Note: the PDK is modified. The flow below ran on ASAP7 with modified .lib files, in which the cells' delays, pin capacitances and power were randomly rescaled. The results are therefore not those of the original ASAP7. The other PDK files (.lef, .gds, wire RC) are unchanged.

`src/rtl/sipo_rx.sv`:
```
// Serial-in parallel-out receiver: a shift stage collects W qualified bits, and a
// holding register presents each completed word on a valid/ready output.
module sipo_rx #(
    parameter int unsigned W         = 4,
    parameter bit          MSB_FIRST = 1'b0
) (
    input  logic                 clk,
    input  logic                 rst,
    input  logic                 sin,
    input  logic                 sin_valid,
    input  logic                 clr,
    output logic [W-1:0]         dout,
    output logic                 dout_valid,
    input  logic                 dout_ready,
    output logic                 overrun,
    output logic [$clog2(W)-1:0] bit_cnt
);

    localparam int unsigned   CW   = $clog2(W);
    localparam logic [CW-1:0] LAST = CW'(W - 1);

    typedef enum logic [0:0] {StEmpty, StFull} state_e;

    state_e        state_q, state_d;
    logic [W-1:0]  shreg_q, shreg_d;
    logic [W-1:0]  dout_q, dout_d;
    logic [CW-1:0] cnt_q, cnt_d;
    logic          ovr_q, ovr_d;
    logic          complete;

    // Shift stage; clr dominates sin_valid and drops any partial word.
    always_comb begin
        shreg_d  = shreg_q;
        cnt_d    = cnt_q;
        complete = 1'b0;
        if (clr) begin
            shreg_d = '0;
            cnt_d   = '0;
        end else if (sin_valid) begin
            if (MSB_FIRST) begin
                shreg_d = {shreg_q[W-2:0], sin};
            end else begin
                shreg_d = {sin, shreg_q[W-1:1]};
            end
            if (cnt_q == LAST) begin
                cnt_d    = '0;
                complete = 1'b1;
            end else begin
                cnt_d = cnt_q + 1'b1;
            end
        end
    end

    // Output holding register; the handshake proceeds regardless of clr.
    always_comb begin
        state_d = state_q;
        dout_d  = dout_q;
        ovr_d   = clr ? 1'b0 : ovr_q;
        unique case (state_q)
            StEmpty: begin
                if (complete) begin
                    dout_d  = shreg_d;
                    state_d = StFull;
                end
            end
            StFull: begin
                if (complete) begin
                    if (dout_ready) begin
                        dout_d = shreg_d;
                    end else begin
                        ovr_d = 1'b1;
                    end
                end else if (dout_ready) begin
                    state_d = StEmpty;
                end
            end
            default: state_d = StEmpty;
        endcase
    end

    always_ff @(posedge clk or posedge rst) begin
        if (rst) begin
            state_q <= StEmpty;
            shreg_q <= '0;
            dout_q  <= '0;
            cnt_q   <= '0;
            ovr_q   <= 1'b0;
        end else begin
            state_q <= state_d;
            shreg_q <= shreg_d;
            dout_q  <= dout_d;
            cnt_q   <= cnt_d;
            ovr_q   <= ovr_d;
        end
    end

    assign dout       = dout_q;
    assign dout_valid = (state_q == StFull);
    assign overrun    = ovr_q;
    assign bit_cnt    = cnt_q;

endmodule

```
`config.mk`:
```
export PLATFORM = asap7
export DESIGN_NAME = sipo_rx
export DESIGN_NICKNAME = d
export VERILOG_FILES = /design/src/rtl/sipo_rx.sv
export SDC_FILE = /design/constraint.sdc
export NUM_CORES = 1
export LEC_CHECK = 0
export BC_NLDM_LIB_FILES = /design/modified/asap7sc7p5t_AO_RVT_FF_nldm_211120.lib /design/modified/asap7sc7p5t_INVBUF_RVT_FF_nldm_220122.lib /design/modified/asap7sc7p5t_OA_RVT_FF_nldm_211120.lib /design/modified/asap7sc7p5t_SIMPLE_RVT_FF_nldm_211120.lib /design/modified/asap7sc7p5t_SEQ_RVT_FF_nldm_220123.lib
export BUFFER_PORTS_ARGS = -buffer_cell BUFx2_ASAP7_75t_R
export CAP_MARGIN = 15
export CORE_MARGIN = 1
export CORE_UTILIZATION = 52
export CORNER = BC
export CTS_CLUSTER_SIZE = 12
export DETAILED_ROUTE_END_ITERATION = 10
export GPL_ROUTABILITY_DRIVEN = 0
export GPL_TIMING_DRIVEN = 0
export PLACE_DENSITY = 0.74
export SYNTH_ARGS = -nofsm -noshare
export SYNTH_HDL_FRONTEND = slang
export SYNTH_SLANG_ARGS = --single-unit
```
`constraint.sdc`:
```
# times in ps, capacitances in fF
create_clock -name clk -period 120 [get_ports clk]
set_input_delay 12 -clock clk [delete_from_list [all_inputs] [get_ports clk]]
set_output_delay 12 -clock clk [all_outputs]
set_load 2 [all_outputs]
```
`asap7_excerpts/config.mk`:
```
# Some lines of asap7/config.mk
# The design's config.mk overrides what is set with ?=.
export DONT_USE_CELLS          = *x1p*_ASAP7* *xp*_ASAP7*
export DONT_USE_CELLS          += SDF* ICG*
export PLACE_DENSITY ?= 0.60
export MIN_ROUTING_LAYER       ?= M2
export MIN_CLK_ROUTING_LAYER   ?= M4
export MAX_ROUTING_LAYER       ?= M7
```
`asap7_excerpts/tech.lef`:
```
# Some lines of asap7/lef/asap7_tech_1x_201209.lef
LAYER M1
  TYPE ROUTING ;
  DIRECTION VERTICAL ;
  PITCH 0.036 ;
  WIDTH 0.018 ;
END M1
LAYER M2
  TYPE ROUTING ;
  DIRECTION HORIZONTAL ;
  WIDTH 0.018 ;
  PITCH 0.045 0.036 ;
END M2
LAYER M3
  TYPE ROUTING ;
  DIRECTION VERTICAL ;
  PITCH 0.036 ;
  WIDTH 0.018 ;
END M3
LAYER M4
  TYPE ROUTING ;
  DIRECTION HORIZONTAL ;
  PITCH 0.048 ;
  WIDTH 0.024 ;
END M4
LAYER M5
  TYPE ROUTING ;
  DIRECTION VERTICAL ;
  PITCH 0.048 ;
  WIDTH 0.024 ;
END M5
LAYER M6
  TYPE ROUTING ;
  DIRECTION HORIZONTAL ;
  PITCH 0.064 ;
  WIDTH 0.032 ;
END M6
LAYER M7
  TYPE ROUTING ;
  DIRECTION VERTICAL ;
  PITCH 0.064 ;
  WIDTH 0.032 ;
  TYPE ROUTING ;
  DIRECTION VERTICAL ;
END M7
# Some lines of asap7/lef/asap7sc7p5t_28_R_1x_220121a.lef
SITE asap7sc7p5t
  CLASS CORE ;
  SIZE 0.054 BY 0.270 ;
END asap7sc7p5t
```
`asap7_excerpts/setRC.tcl`:
```
# Some lines of asap7/setRC.tcl
# kohm/um and fF/um, for estimates until the routed wires are extracted.
set_layer_rc -layer M2 -resistance 4.62311E-02 -capacitance 1.84542E-01
set_layer_rc -layer M3 -resistance 3.63251E-02 -capacitance 1.53955E-01
set_layer_rc -layer M4 -resistance 2.03083E-02 -capacitance 1.89434E-01
set_layer_rc -layer M5 -resistance 1.93005E-02 -capacitance 1.71593E-01
set_layer_rc -layer M6 -resistance 1.18619E-02 -capacitance 1.76146E-01
set_layer_rc -layer M7 -resistance 1.25311E-02 -capacitance 1.47030E-01
set_wire_rc -signal -resistance 3.23151E-02 -capacitance 1.73323E-01
set_wire_rc -clock -resistance 5.13971E-02 -capacitance 1.44549E-01
```
`asap7_excerpts/modified/cells.lib`:
```
/* Modified .lib (not the original ASAP7 values) */
/* Excerpt of the modified library that the flow read. It holds, for a selection of cell families,
   the type with the most total area after synthesis of run 1. It also covers part of the worst
   setup path after layout of run 1. Delay tables are given for some arcs of that path, cut to the
   rows and columns near its slews and loads. Of an arc's conditions, only those that set its delay
   on the path are kept. Further tables are examples, with their first few index points only. All
   files have the units and conditions of the first. Everything else is left out. */
/* /design/modified/asap7sc7p5t_AO_RVT_FF_nldm_211120.lib (modified) */
library (asap7sc7p5t_AO_RVT_FF_nldm_211120) {
  delay_model : table_lookup;
  capacitive_load_unit (1,ff);
  leakage_power_unit : "1pW";
  time_unit : "1ps";
  voltage_unit : "1V";
  input_threshold_pct_fall : 50;
  input_threshold_pct_rise : 50;
  nom_voltage : 0.77;
  output_threshold_pct_fall : 50;
  output_threshold_pct_rise : 50;
  slew_lower_threshold_pct_fall : 10;
  slew_lower_threshold_pct_rise : 10;
  slew_upper_threshold_pct_fall : 90;
  slew_upper_threshold_pct_rise : 90;
  lu_table_template (delay_template_7x7_x1) {
    variable_1 : input_net_transition;
    variable_2 : total_output_net_capacitance;
  }
  cell (AO21x1_ASAP7_75t_R) {
    area : 0.08748;
    leakage_power () {
      value : 60.6912;
    }
    pin (Y) {
      direction : output;
      function : "(A1 * A2) + (B)";
      timing () {
        related_pin : "A1";
        timing_sense : positive_unate;
        timing_type : combinational;
        cell_rise (delay_template_7x7_x1) {
          index_1 ("5, 10");
          index_2 ("0.72, 1.44");
          values ( \
            "6.64497, 7.87082", \
            "7.11812, 8.34597" \
          );
        }
      }
    }
    pin (A1) {
      direction : input;
      capacitance : 0.657208;
    }
    pin (A2) {
      direction : input;
      capacitance : 0.672223;
    }
    pin (B) {
      direction : input;
      capacitance : 0.672531;
    }
  }
}
/* /design/modified/asap7sc7p5t_INVBUF_RVT_FF_nldm_220122.lib (modified) */
library (asap7sc7p5t_INVBUF_RVT_FF_nldm_211120) {
  lu_table_template (delay_template_7x7_x1) {
    variable_1 : input_net_transition;
    variable_2 : total_output_net_capacitance;
  }
  cell (BUFx2_ASAP7_75t_R) {
    area : 0.0729;
    leakage_power () {
      value : 77.411;
    }
    pin (Y) {
      direction : output;
      function : "A";
    }
    pin (A) {
      direction : input;
      capacitance : 0.611665;
    }
  }
  cell (BUFx3_ASAP7_75t_R) {
    area : 0.08748;
    pin (Y) {
      direction : output;
      function : "A";
      timing () {
        related_pin : "A";
        timing_sense : positive_unate;
        timing_type : combinational;
        cell_fall (delay_template_7x7_x1) {
          index_1 ("5, 10, 20, 40");
          index_2 ("2.88, 5.76, 11.52");
          values ( \
            "7.71999, 9.24118, 11.9279", \
            "8.62445, 10.1418, 12.8296", \
            "10.3495, 11.8698, 14.5647", \
            "12.9884, 14.576, 17.324" \
          );
        }
      }
    }
    pin (A) {
      direction : input;
      capacitance : 0.735124;
    }
  }
  cell (INVx1_ASAP7_75t_R) {
    area : 0.04374;
    leakage_power () {
      value : 26.093;
    }
    pin (Y) {
      direction : output;
      function : "!A";
      timing () {
        related_pin : "A";
        timing_sense : negative_unate;
        timing_type : combinational;
        cell_rise (delay_template_7x7_x1) {
          index_1 ("5, 10");
          index_2 ("0.72, 1.44");
          values ( \
            "3.03736, 4.19227", \
            "3.90171, 5.17572" \
          );
        }
      }
    }
    pin (A) {
      direction : input;
      capacitance : 0.970877;
    }
  }
}
/* /design/modified/asap7sc7p5t_OA_RVT_FF_nldm_211120.lib (modified) */
library (asap7sc7p5t_OA_RVT_FF_nldm_211120) {
  lu_table_template (delay_template_7x7_x1) {
    variable_1 : input_net_transition;
    variable_2 : total_output_net_capacitance;
  }
  power_lut_template (power_template_7x7_x1) {
    variable_1 : input_transition_time;
    variable_2 : total_output_net_capacitance;
  }
  cell (OA21x2_ASAP7_75t_R) {
    area : 0.10206;
    leakage_power () {
      value : 80.5072;
    }
    pin (Y) {
      direction : output;
      function : "(A1 * B) + (A2 * B)";
      timing () {
        related_pin : "B";
        timing_sense : positive_unate;
        timing_type : combinational;
        when : "(A1 * !A2)";
        cell_rise (delay_template_7x7_x1) {
          index_1 ("5, 10, 20");
          index_2 ("1.44, 2.88");
          values ( \
            "15.8962, 18.3961", \
            "16.7959, 19.2942", \
            "18.553, 21.0478" \
          );
        }
      }
      internal_power () {
        related_pin : "B";
        when : "(!A1 * A2)";
        rise_power (power_template_7x7_x1) {
          index_1 ("5, 10, 20");
          index_2 ("1.44, 2.88");
          values ( \
            "0.128238, 0.134173", \
            "0.124753, 0.130294", \
            "0.121944, 0.125909" \
          );
        }
      }
    }
    pin (A1) {
      direction : input;
      capacitance : 0.581256;
    }
    pin (A2) {
      direction : input;
      capacitance : 0.609581;
    }
    pin (B) {
      direction : input;
      capacitance : 0.598142;
    }
  }
}
/* /design/modified/asap7sc7p5t_SIMPLE_RVT_FF_nldm_211120.lib (modified) */
library (asap7sc7p5t_SIMPLE_RVT_FF_nldm_250407) {
  lu_table_template (delay_template_7x7) {
    variable_1 : input_net_transition;
    variable_2 : total_output_net_capacitance;
  }
  power_lut_template (power_template_7x7) {
    variable_1 : input_transition_time;
    variable_2 : total_output_net_capacitance;
  }
  cell (AND2x2_ASAP7_75t_R) {
    area : 0.08748;
    cell_leakage_power : 82.2506;
    leakage_power () {
      value : 82.2506;
    }
    pin (Y) {
      direction : output;
      function : "(A * B)";
      timing () {
        related_pin : "A";
        timing_sense : positive_unate;
        timing_type : combinational;
        cell_rise (delay_template_7x7) {
          index_1 ("5, 10");
          index_2 ("1.44, 2.88, 5.76");
          values ( \
            "8.64928, 10.1303, 12.6851", \
            "9.2266, 10.7062, 13.2576" \
          );
        }
      }
    }
    pin (A) {
      direction : input;
      capacitance : 0.684288;
    }
    pin (B) {
      direction : input;
      capacitance : 0.698183;
    }
  }
  cell (NAND2x1_ASAP7_75t_R) {
    area : 0.08748;
    cell_leakage_power : 97.1203;
    leakage_power () {
      value : 97.1203;
    }
    pin (Y) {
      direction : output;
      function : "(!A) + (!B)";
      timing () {
        related_pin : "B";
        timing_sense : negative_unate;
        timing_type : combinational;
        cell_rise (delay_template_7x7) {
          index_1 ("10, 20");
          index_2 ("0.72, 1.44");
          values ( \
            "5.77486, 7.33813", \
            "7.43419, 9.5016" \
          );
        }
      }
      internal_power () {
        related_pin : "B";
        rise_power (power_template_7x7) {
          index_1 ("5, 10");
          index_2 ("0.72, 1.44");
          values ( \
            "0.157985, 0.172729", \
            "0.144092, 0.156883" \
          );
        }
      }
    }
    pin (A) {
      direction : input;
      capacitance : 1.0574;
    }
    pin (B) {
      direction : input;
      capacitance : 1.05894;
    }
  }
  cell (NOR2x1_ASAP7_75t_R) {
    area : 0.08748;
    pin (Y) {
      direction : output;
      function : "(!A * !B)";
      timing () {
        related_pin : "B";
        timing_sense : negative_unate;
        timing_type : combinational;
        cell_fall (delay_template_7x7) {
          index_1 ("10, 20");
          index_2 ("1.44, 2.88, 5.76");
          values ( \
            "7.98364, 11.0697, 17.0543", \
            "10.0553, 13.7371, 19.8099" \
          );
        }
      }
    }
    pin (A) {
      direction : input;
      capacitance : 1.31822;
    }
    pin (B) {
      direction : input;
      capacitance : 1.33607;
    }
  }
  cell (NOR3x1_ASAP7_75t_R) {
    area : 0.16038;
    cell_leakage_power : 34.4256;
    leakage_power () {
      value : 34.4256;
    }
    pin (Y) {
      direction : output;
      function : "(!A * !B * !C)";
    }
    pin (A) {
      direction : input;
      capacitance : 1.73663;
    }
    pin (B) {
      direction : input;
      capacitance : 1.68975;
    }
    pin (C) {
      direction : input;
      capacitance : 1.64221;
    }
  }
  cell (OR5x1_ASAP7_75t_R) {
    area : 0.11664;
    cell_leakage_power : 38.1161;
    leakage_power () {
      value : 38.1161;
    }
    pin (Y) {
      direction : output;
      function : "(A) + (B) + (C) + (D) + (E)";
      timing () {
        related_pin : "D";
        timing_sense : positive_unate;
        timing_type : combinational;
        cell_fall (delay_template_7x7) {
          index_1 ("10, 20");
          index_2 ("0.72, 1.44, 2.88");
          values ( \
            "33.2268, 36.5304, 41.88", \
            "34.9462, 38.2497, 43.5963" \
          );
        }
      }
    }
    pin (A) {
      direction : input;
      capacitance : 0.58436;
    }
    pin (B) {
      direction : input;
      capacitance : 0.538152;
    }
    pin (C) {
      direction : input;
      capacitance : 0.536088;
    }
    pin (D) {
      direction : input;
      capacitance : 0.536506;
    }
    pin (E) {
      direction : input;
      capacitance : 0.578498;
    }
  }
  cell (TIEHIx1_ASAP7_75t_R) {
    area : 0.04374;
    cell_leakage_power : 0.908088;
    leakage_power () {
      value : 0.908088;
    }
    pin (H) {
      direction : output;
      function : "1";
    }
  }
  cell (XNOR2x2_ASAP7_75t_R) {
    area : 0.16038;
    cell_leakage_power : 165.171;
    leakage_power () {
      value : 165.171;
    }
    pin (Y) {
      direction : output;
      function : "(A * B) + (!A * !B)";
      timing () {
        related_pin : "A";
        timing_sense : non_unate;
        timing_type : combinational;
        cell_rise (delay_template_7x7) {
          index_1 ("5, 10");
          index_2 ("1.44, 2.88");
          values ( \
            "14.9294, 16.5619", \
            "15.7613, 17.3977" \
          );
        }
      }
    }
    pin (A) {
      direction : input;
      capacitance : 1.39609;
    }
    pin (B) {
      direction : input;
      capacitance : 1.3085;
    }
  }
}
/* /design/modified/asap7sc7p5t_SEQ_RVT_FF_nldm_220123.lib (modified) */
library (asap7sc7p5t_SEQ_RVT_FF_nldm_220123) {
  lu_table_template (delay_template_7x7) {
    variable_1 : input_net_transition;
    variable_2 : total_output_net_capacitance;
  }
  power_lut_template (passive_power_template_7x1) {
    variable_1 : input_transition_time;
  }
  cell (DFFASRHQNx1_ASAP7_75t_R) {
    area : 0.37908;
    leakage_power () {
      value : 167.79;
    }
    pin (QN) {
      direction : output;
      function : "IQN";
      timing () {
        related_pin : "CLK";
        timing_sense : non_unate;
        timing_type : rising_edge;
        cell_rise (delay_template_7x7) {
          index_1 ("5, 10, 20, 40");
          index_2 ("1.44, 2.88, 5.76");
          values ( \
            "27.1188, 31.0246, 37.5089", \
            "28.1407, 32.0484, 38.5313", \
            "29.9552, 33.8625, 40.3475", \
            "32.5861, 36.4945, 42.979" \
          );
        }
      }
    }
    pin (CLK) {
      direction : input;
      capacitance : 0.62894;
      internal_power () {
        when : "(!D * !RESETN * !SETN * !QN)";
        rise_power (passive_power_template_7x1) {
          index_1 ("5, 10, 20");
          values ( \
            "0.20739, 0.204389, 0.201483" \
          );
        }
      }
    }
    pin (D) {
      direction : input;
      capacitance : 0.779286;
    }
    pin (RESETN) {
      direction : input;
      capacitance : 1.00364;
    }
    pin (SETN) {
      direction : input;
      capacitance : 1.45558;
    }
    ff (IQN,IQNN) {
      clear : "!SETN";
      clocked_on : "CLK";
      next_state : "!D";
      preset : "!RESETN";
    }
  }
}
```
(results with the modified .lib)
==> The excerpt's cells in the synthesized netlist of run 1 <==
{ "synth_cells_by_type": {"columns": ["cell", "n", "total_area_um2"], "rows": [
  ["DFFASRHQNx1", 12, 4.549],
  ["NAND2x1", 8, 0.700],
  ["OA21x2", 6, 0.612],
  ["INVx1", 12, 0.525],
  ["BUFx2", 4, 0.292],
  ["AND2x2", 2, 0.175],
  ["NOR3x1", 1, 0.160],
  ["XNOR2x2", 1, 0.160],
  ["OR5x1", 1, 0.117],
  ["AO21x1", 1, 0.087],
  ["BUFx3", 1, 0.087],
  ["NOR2x1", 1, 0.087],
  ["TIEHIx1", 1, 0.044],
  ["other types (4)", 7, 0.787],
  ["total", 58, 8.384]
]} }

==> Cell delays on the worst setup path of the routed design of run 1 <==
Extracted parasitics: loads include the wires, and delays are computed at the effective capacitance, not at the whole load.
{ "layout_launch": {"path_kind": "register -> register", "launch_clk_at_ps": 16.7} }
{ "layout_arcs": {"columns": ["cell", "arc", "edge_in_out", "input_wire_delay_ps", "input_slew_ps", "output_load_fF", "cell_delay_ps"], "rows": [
  ["DFFASRHQNx1", "CLK -> QN", "rise -> rise", 0.0, 10.1, 2.44, 30.8],
  ["NOR2x1", "B -> Y", "rise -> fall", 0.2, 16.8, 2.16, 11.1],
  ["OR5x1", "D -> Y", "fall -> fall", 0.2, 13.5, 0.80, 34.2],
  ["BUFx3", "A -> Y", "fall -> fall", 0.1, 12.0, 7.62, 10.6],
  ["NAND2x1", "B -> Y", "fall -> rise", 1.3, 10.6, 0.68, 5.8],
  ["OA21x2", "B -> Y", "rise -> rise", 0.1, 8.6, 1.07, 15.9]
]} }
{ "layout_capture": {"arrival_time_ps": 127.0, "required_time_ps": 127.4, "path_slack_ps": 0.4} }

(results with the modified .lib)
==> impl_metrics.py, run 1 <==
metrics = {
    "yosys": {
        "synth_seq_area_share": 0.5426,
        "synth-seq-cells": 12,
        "synth.avg_cell_area_um2": 0.1445,
        "syn_inst": 58,
        "netlist_area_um2": 8.383,
        "synth_cell_types": 17,
        "synth.top_cell.area_share": 0.5426,
        "synthTopCellsByArea": "DFFASRHQNx1 (54%), NAND2x1 (8.3%), OA21x2 (7.3%), INVx1 (6.3%), OA211x2 (5.6%)",
        "synth_top_area_cell": "DFFASRHQNx1",
        "yosysWarnings": 1,
    },
    "power_and_ir_drop": {
        "max-vdd-ir-drop_mv": 5.871,
        "power_density_nw_per_um2": 25370,
        "leakage_nw": 4.426,
    },
    "layout": {
        "utilization": 0.7231,
        "layout-drive-gt1-share": 0.4167,
        "final_cell_mix": "BUFx2 (19), INVx1 (12), DFFASRHQNx1 (12), TIEHIx1 (12), NAND2x1 (8)",
        "nets": 92,
        "diodes": 0,
        "final_common_cell": "BUFx2",
        "syn_to_final_growth_pct": 28.53,
        "num-fill-cells": 81,
    },
    "grt": {
        "grt_pass1_wl_um": 216,
        "grt.total_usage": 0.04941,
        "grt_pass1_vias": 556,
        "globalRouteOverflowTotal": 0,
        "grt_max_degree": 13,
    },
    "timing": {
        "finalCriticalPeriod_ps": 119.6,
        "fin_crit_sh": 0.9966,
        "worst_slew_pin_slew_ps": 50.87,
        "finalHoldViolCount": 0,
        "timing.setup.tns_ps": 0,
        "rsz0062_at_grt": "true",
        "finalSetupViolations": 0,
        "final_max_slew_viol_count": 0,
        "slew-limit-headroom": 0.8410,
        "clock-skew-final_ps": 1.169,
        "fmax_ghz": 8.361,
    },
    "setup_path": {
        "setup.worst_path.start_class": "flip-flop",
        "path_class": "reg2reg",
        "crit_fanout": 8,
        "reg2regPathDepth": 5,
        "worst_ep_required_time_ps": 127,
        "arrival_ps": 127,
        "endpoint_kind": "flip-flop",
    },
    "floorplanning": {
        "die_w_um": 6.015,
        "initial_core_util": 0.5626,
        "ios": 14,
        "dieArea_um2": 36.18,
        "num_rows": 14,
        "chipHeight_um": 6.015,
        "core_area_um2": 14.90,
    },
    "clock_network": {
        "cts_buffers": 3,
        "cts_tree": "built",
        "cts_setup_buffers": 0,
        "worstSkewPairLatency_ps": 17,
        "cts-root-buf": "BUFx2",
        "clk_pin_slew_ps": 10,
        "cts_buffer_depth": 2,
        "htree_num_levels": 1,
        "holdBufCountCts": 0,
        "cts_sinks": 12,
    },
    "drt": {
        "avgRoutedWirePerCell_um": 1.098,
        "vias": 545,
        "dr.first_iter.drc_count": 13,
        "drt_wl_total_um": 123,
        "via_per_inst": 4.866,
        "final_antenna_net_count": 0,
        "drc": 0,
        "first_pass_iters": 2,
    },
    "placed_design": {
        "dp_hpwl_um": 92.90,
        "numPortBuffers": 12,
    },
    "run": {
        "drv_cap": 0,
    },
    "hold_path": {
        "hold_depth": 2,
        "hp-class": "in2reg",
    },
    "outcome": {
        "outcome": "finished, final reports clean",
    },
}
[critical path, cell delays in order, from the launching register on]
cell	delay (ps)
DFFASRHQNx1	31
NOR2x1	11
OR5x1	34
BUFx3	11
NAND2x1	6
OA21x2	16
[metal layers]
layer / vias to the layer above / wire, µm / track usage
M5: 0 / 7 / 0.03598
M6: 0 / 0 / 0
M2: 288 / 46 / 0.09378
M3: 29 / 57 / 0.09232
M7: - / 0 / 0
M1: 214 / - / -
M4: 14 / 11 / 0.02292
[report_power, final]
| part | leakage (nW) | switching, mW | internal (mW) |
|---|---|---|---|
| Clock | 0.116 | 0.0542 | 0.0227 |
| Combinational | 3.12 | 0.0512 | 0.0371 |
| Sequential | 1.19 | 0.0185 | 0.0898 |
[worst paths after layout]
check,slack [ps],to,start
setup / recovery,0.4,dout[3],dout_valid
setup reg to reg,0.4,dout[3],dout_valid
max in group asynchronous,105,shreg_q[2],rst
hold / removal,1,bit_cnt[1],clr
min in group asynchronous,6,overrun,rst
hold reg to reg,36,dout[1],dout[1]
[cells by family (layout without fill, tap and decap cells)]
family	Yosys count	in the layout	share of synthesized area
AOI/OAI and AO/OA	11	11	0.1391
xor gates and xnor gates	1	1	0.01913
buffers and inverters	19	34	0.1357
DFF	12	12	0.5426
other	1	12	0.005217
and+or+nand+nor	14	14	0.1583
[per-stage QoR]
step	total power [mW]	setup WS, ps	hold WS, ps	cell area (µm²)	cells
global placement	0.1967	1.216	19.66	10.56	109
detailed placement	0.1979	0.9039	19.52	10.56	109
CTS	0.2745	0.4350	0.9936	10.77	112
global route	0.2862	-2.075	1.038	10.77	112
floorplan	0.1734	4.942	10.19	8.865	69
finish	0.2734	0.4026	1.319	10.77	112
[sequential cells by signal, summed over array words and instances, names as in the netlist]
signal and count:
bit_cnt 2, dout_valid 1, dout 4, shreg_q 4, overrun 1
[Yosys cell counts]
cell type    number
OA211x2           4
BUFx3             1
AND2x2            2
OA21x2            6
AO21x1            1
INVx4             1
BUFx6f            1
DFFASRHQNx1      12
BUFx2             4
INVx1            12
NOR3x1            1
NOR2x1            1
NAND2x1           8
XNOR2x2           1
AND3x1            1
TIEHIx1           1
OR5x1             1
[area by class of cell]
cell class / count / area (µm²) / share of cell area
Inverter: 13 / 0.6124 / 0.05683
Tie cell: 12 / 0.5249 / 0.04871
Sequential cell: 12 / 4.549 / 0.4222
Tap cell: 28 / 0.8165 / 0.07578
Clock buffer: 3 / 0.2187 / 0.02030
Timing Repair Buffer: 12 / 0.8748 / 0.08119
Buffer: 6 / 0.5249 / 0.04871
Multi-Input combinational cell: 26 / 2.654 / 0.2463
[timing repair]
action / in CTS / in global routing
cloned: 0 / 0
resized for setup: 0 / 0
pin swaps: 2 / 0
endpoints found under the setup margin: 4 / 4
(Power assumes the default switching activity.)
==> run 2, diff against run 1 <==
--- a/config.mk
+++ b/config.mk
@@ -8,14 +8,17 @@
 export BC_NLDM_LIB_FILES = /design/modified/asap7sc7p5t_AO_RVT_FF_nldm_211120.lib /design/modified/asap7sc7p5t_INVBUF_RVT_FF_nldm_220122.lib /design/modified/asap7sc7p5t_OA_RVT_FF_nldm_211120.lib /design/modified/asap7sc7p5t_SIMPLE_RVT_FF_nldm_211120.lib /design/modified/asap7sc7p5t_SEQ_RVT_FF_nldm_220123.lib
 export BUFFER_PORTS_ARGS = -buffer_cell BUFx2_ASAP7_75t_R
 export CAP_MARGIN = 15
+export CELL_PAD_IN_SITES_DETAIL_PLACEMENT = 1
+export CELL_PAD_IN_SITES_GLOBAL_PLACEMENT = 2
 export CORE_MARGIN = 1
-export CORE_UTILIZATION = 52
+export CORE_UTILIZATION = 34
 export CORNER = BC
 export CTS_CLUSTER_SIZE = 12
 export DETAILED_ROUTE_END_ITERATION = 10
 export GPL_ROUTABILITY_DRIVEN = 0
 export GPL_TIMING_DRIVEN = 0
-export PLACE_DENSITY = 0.74
+export HOLD_SLACK_MARGIN = 6.0
+export PLACE_DENSITY = 0.73
 export SYNTH_ARGS = -nofsm -noshare
 export SYNTH_HDL_FRONTEND = slang
 export SYNTH_SLANG_ARGS = --single-unit
(results with the modified .lib)
==> impl_metrics.py, run 2 (synthesis gave the netlist of run 1 again) <==
metrics = {
    "outcome": {
        "outcome": "finished, final reports clean",
    },
    "power_and_ir_drop": {
        "finalPower_mw": 0.2933,
        "max-vdd-ir-drop_mv": 6.233,
        "power_density_nw_per_um2": 25820,
        "clock_power_share": 0.326,
        "switchingPower_mw": 0.1299,
        "power.internal_mw": 0.1634,
        "switching_share": 0.4429,
        "leakage_nw": 4.716,
        "combPwrFrac": 0.305,
        "sequentialPowerShare": 0.369,
    },
    "setup_path": {
        "setup.worst_path.start_class": "flip-flop",
        "crit_buf_inv": 1,
        "endpoint_kind": "flip-flop",
        "crit_fanout": 8,
        "slowest_delay_ps": 33,
        "path_cells": "NOR2x1 -> OR5x1 -> BUFx3 -> NAND2x1 -> OA21x2",
        "path_class": "reg2reg",
        "arrival_ps": 125,
        "cp_top_family": "simple AND/OR/NAND/NOR gates",
        "worst_ep_required_time_ps": 128,
        "slowest_stage": "OR5x1",
    },
    "drt": {
        "avgRoutedWirePerCell_um": 1.081,
        "drt_wl_total_um": 134,
        "dr.first_iter.drc_count": 3,
        "via_per_inst": 4.500,
        "vias": 558,
        "final_antenna_net_count": 0,
        "drc": 0,
        "first_pass_iters": 2,
    },
    "timing": {
        "finalSetupViolations": 0,
        "final_max_slew_viol_count": 0,
        "fin_crit_sh": 0.9756,
        "finalHoldViolCount": 0,
        "rsz0062_at_grt": "true",
        "worst_slew_pin_slew_ps": 55.46,
        "slew-limit-headroom": 0.8267,
        "clock-skew-final_ps": 0.9634,
        "finalCriticalPeriod_ps": 117.1,
        "fmax_ghz": 8.541,
    },
    "layout": {
        "final_cell_mix": "BUFx2 (21), INVx1 (12), DFFASRHQNx1 (12), TIEHIx1 (12), NAND2x1 (8)",
        "num-fill-cells": 178,
        "syn_to_final_growth_pct": 35.49,
        "diodes": 0,
        "multi_input_area_um2": 2.654,
        "final_common_cell": "BUFx2",
        "layout-drive-gt1-share": 0.4432,
        "seqCellArea_um2": 4.549,
        "nets": 95,
        "design_area_um2": 11.36,
    },
    "floorplanning": {
        "num_rows": 18,
        "ios": 14,
        "initial_core_util": 0.3510,
        "dieArea_um2": 48.51,
        "chipHeight_um": 6.965,
        "die_w_um": 6.965,
        "core_area_um2": 23.88,
    },
    "placed_design": {
        "dpl_cell_area_um2": 10.79,
        "dp_hpwl_um": 102.4,
        "numPortBuffers": 12,
    },
    "clock_network": {
        "cts_tree": "built",
        "worstSkewPairLatency_ps": 17,
        "clk_pin_slew_ps": 11,
        "cts_buffer_depth": 2,
        "cts-root-buf": "BUFx2",
        "cts_buffers": 3,
        "htree_num_levels": 1,
        "cts_resized": 0,
        "cts_sinks": 12,
    },
    "run": {
        "drv_cap": 0,
    },
    "grt": {
        "grt_pass1_vias": 578,
        "grt_max_degree": 13,
        "grt.total_usage": 0.03951,
        "globalRouteOverflowTotal": 0,
        "grt_pass1_wl_um": 237,
    },
    "hold_path": {
        "hp-class": "in2async",
    },
}
-- run 2: cell count changes in the layout (fill, tap and decap cells not counted) --
cell	before	now
BUFx4f	0	1
BUFx2	19	21
BUFx3	1	2
-- run 2: worst paths after layout --
check,from,to,slack [ps],cells past startpoint
min in group clk,dout_ready,dout_valid,9,3
min reg2reg,dout[0],dout[0],36,2
max reg2reg,dout_valid,dout[3],3,5
max,dout_valid,dout[3],3,5
max in group asynchronous,rst,dout[3],104,2
min,rst,dout_valid,6,2
-- run 2: through the flow --
step	TNS, ps	std cells	util	hold slack [ps]	setup WS [ps]
2_1_floorplan	0	69	-	10.19	4.942
3_3_place_gp	0	117	0.4518	18.97	1.217
3_5_place_dp	-0.05242	117	0.4518	19.02	-0.05242
4_1_cts	0	124	0.4756	6.288	0.2730
5_1_grt	-0.6097	124	0.4756	6.375	-0.3938
6_report	0	124	0.4756	5.802	2.923
-- run 2: area by class of cell --
type	instances	area share
Clock buffer	4	0.02953
Tap cell	36	0.09243
Inverter	13	0.05392
Tie cell	12	0.04621
Multi-Input combinational cell	26	0.2336
Timing Repair Buffer	15	0.09756
Buffer	6	0.04621
Sequential cell	12	0.4005
-- run 2: power by group through the flow --
stage | registers [mW] | logic, mW | clock network, mW
finish | 0.108 | 0.0893 | 0.0957
global route | 0.110 | 0.0953 | 0.104
CTS | 0.108 | 0.0902 | 0.0983
detailed placement | 0.110 | 0.0883 | 0
global placement | 0.109 | 0.0881 | 0
floorplan | 0.108 | 0.0657 | 0
-- run 2: metal layers --
metal | routed length [µm] | global-route usage
M7 | 0 | 0
M6 | 0 | 0
M5 | 4 | 0.01739
M4 | 8 | 0.02296
M3 | 63 | 0.07633
M2 | 58 | 0.07848
-- run 2: timing repair --
action / CTS / global route
gates cloned: 0 / 0
setup buffers: 1 / 0
hold buffers: 2 / 0
setup endpoints to repair: 4 / 4
endpoints found under the hold margin: 1 / 0
pin swaps: 0 / 2
==> run 3, diff against run 2 <==
--- a/config.mk
+++ b/config.mk
@@ -11,14 +11,14 @@
 export CELL_PAD_IN_SITES_DETAIL_PLACEMENT = 1
 export CELL_PAD_IN_SITES_GLOBAL_PLACEMENT = 2
 export CORE_MARGIN = 1
-export CORE_UTILIZATION = 34
+export CORE_UTILIZATION = 37
 export CORNER = BC
 export CTS_CLUSTER_SIZE = 12
 export DETAILED_ROUTE_END_ITERATION = 10
 export GPL_ROUTABILITY_DRIVEN = 0
 export GPL_TIMING_DRIVEN = 0
 export HOLD_SLACK_MARGIN = 6.0
-export PLACE_DENSITY = 0.73
+export PLACE_DENSITY = 0.79
 export SYNTH_ARGS = -nofsm -noshare
 export SYNTH_HDL_FRONTEND = slang
 export SYNTH_SLANG_ARGS = --single-unit
==> constraint.sdc (replaced) <==
# times in ps, capacitances in fF
create_clock -name clk -period 140 [get_ports clk]
set_input_delay 14 -clock clk [delete_from_list [all_inputs] [get_ports clk]]
set_output_delay 14 -clock clk [all_outputs]
set_load 2 [all_outputs]
(results with the modified .lib)
==> impl_metrics.py, run 3 (synthesis gave the netlist of run 1 again) <==
metrics = {
    "outcome": {
        "outcome": "finished, final reports clean",
    },
    "floorplanning": {
        "die_w_um": 6.760,
        "dieArea_um2": 45.70,
        "ios": 14,
        "num_rows": 17,
        "core_area_um2": 21.56,
        "chipHeight_um": 6.760,
        "initial_core_util": 0.3887,
    },
    "timing": {
        "finalSetupViolations": 0,
        "timing.setup.tns_ps": 0,
        "slew-limit-headroom": 0.8311,
        "fmax_ghz": 8.257,
        "final_max_slew_viol_count": 0,
        "fin_crit_sh": 0.8651,
        "clock-skew-final_ps": 1.346,
        "finalHoldViolCount": 0,
        "rsz0062_at_grt": "false",
        "worst_slew_pin_slew_ps": 54.05,
        "finalCriticalPeriod_ps": 121.1,
        "setup_slack_ps": 18.89,
    },
    "setup_path": {
        "startpoint": "dout_valid",
        "reg2regPathDepth": 5,
        "reg2reg_from": "dout_valid",
        "arrival_ps": 129,
        "rr_endpoint": "dout[0]",
        "setup.worst_path.start_class": "flip-flop",
        "path_class": "reg2reg",
        "ff2ff_setup_slack_ps": 19,
        "endpoint_kind": "flip-flop",
        "cp-endpoint": "dout[0]",
        "crit_fanout": 8,
        "worst_ep_required_time_ps": 148,
    },
    "drt": {
        "via_per_inst": 4.683,
        "first_pass_iters": 2,
        "avgRoutedWirePerCell_um": 1.200,
        "dr.first_iter.drc_count": 2,
        "final_antenna_net_count": 0,
        "drt_wl_total_um": 144,
        "drc": 0,
        "vias": 562,
    },
    "power_and_ir_drop": {
        "combPwrFrac": 0.300,
        "switchingPower_mw": 0.1130,
        "leakage_nw": 4.542,
        "power.internal_mw": 0.1395,
        "switching_share": 0.4475,
        "power_density_nw_per_um2": 22670,
        "max-vdd-ir-drop_mv": 4.453,
        "clock_power_share": 0.332,
        "sequentialPowerShare": 0.368,
    },
    "hold_path": {
        "hp-class": "in2reg",
        "hp-start": "clr",
    },
    "layout": {
        "nets": 93,
        "utilization": 0.5166,
        "design_area_um2": 11.14,
        "final_cell_mix": "BUFx2 (20), INVx1 (12), DFFASRHQNx1 (12), TIEHIx1 (12), NAND2x1 (8)",
        "instances_no_fill": 120,
        "final_common_cell": "BUFx2",
        "syn_to_final_growth_pct": 32.88,
        "diodes": 0,
        "layout-drive-gt1-share": 0.4302,
    },
    "clock_network": {
        "cts_buffer_depth": 2,
        "clk_pin_slew_ps": 11,
        "cts-root-buf": "BUFx2",
        "cts_tree": "built",
        "htree_num_levels": 1,
        "cts_buffers": 3,
        "cts_sinks": 12,
        "worstSkewPairLatency_ps": 17,
    },
    "placed_design": {
        "dpl_cell_area_um2": 10.73,
        "dp_hpwl_um": 107.9,
        "place_inst": 115,
        "dpl_worst_slack_ps": 20.77,
        "numPortBuffers": 12,
    },
    "grt": {
        "grt_pass1_wl_um": 237,
        "globalRouteOverflowTotal": 0,
        "grt_pass1_vias": 577,
        "grt.total_usage": 0.04427,
        "grt_max_degree": 13,
    },
    "run": {
        "drv_cap": 0,
    },
}
==> run 3: how the worst min path moves through the flow <==
stage                 end  depth (start not counted)
2_1_floorplan  bit_cnt[1]                          1
3_3_place_gp   bit_cnt[1]                          2
3_5_place_dp   bit_cnt[1]                          2
4_1_cts        bit_cnt[1]                          3
5_1_grt        bit_cnt[1]                          3
6_report       bit_cnt[1]                          3
==> run 3: per-stage QoR <==
stage	hold slack [ps]	power [mW]
6_report	7.946	0.2525
4_1_cts	7.668	0.2550
3_3_place_gp	20.79	0.1691
2_1_floorplan	12.19	0.1486
3_5_place_dp	21.10	0.1699
5_1_grt	7.749	0.2626
==> run 3: power by group through the flow <==
stage	sequential [mW]	clock (mW)	combinational, mW
CTS	0.0929	0.0854	0.0767
global route	0.0941	0.0887	0.0798
finish	0.0928	0.0838	0.0758
floorplan	0.0923	0	0.0563
global placement	0.0936	0	0.0754
detailed placement	0.0941	0	0.0758
==> run 3: what timing repair did <==
action                                 4_1_cts  5_1_grt
gates resized for setup                      0        0
hold buffers                                 1        0
endpoints found under the hold margin        1        0
setup buffers                                0        0
==> run 3: cell type report <==
class                           count  area (µm²)
Buffer                              6      0.5249
Tap cell                           34      0.9914
Fill cell                         168       10.42
Timing Repair Buffer               13      0.9477
Multi-Input combinational cell     26       2.654
Tie cell                           12      0.5249
Sequential cell                    12       4.549
Clock buffer                        4      0.3353
Inverter                           13      0.6124
==> run 3: worst max-delay path, stage by stage (launching register included) <==
cell and delay (ps):
DFFASRHQNx1 31, NOR2x1 12, OR5x1 35, BUFx3 11
NAND2x1 6, OA21x2 16
==> run 3: layer usage <==
metal | global-route usage | vias to the layer above | routed length [µm]
M1 | - | 217 | -
M2 | 0.08363 | 309 | 55
M3 | 0.08352 | 23 | 66
M4 | 0.02117 | 13 | 11
M5 | 0.03153 | 0 | 11
M6 | 0 | 0 | 0
M7 | 0 | - | 0
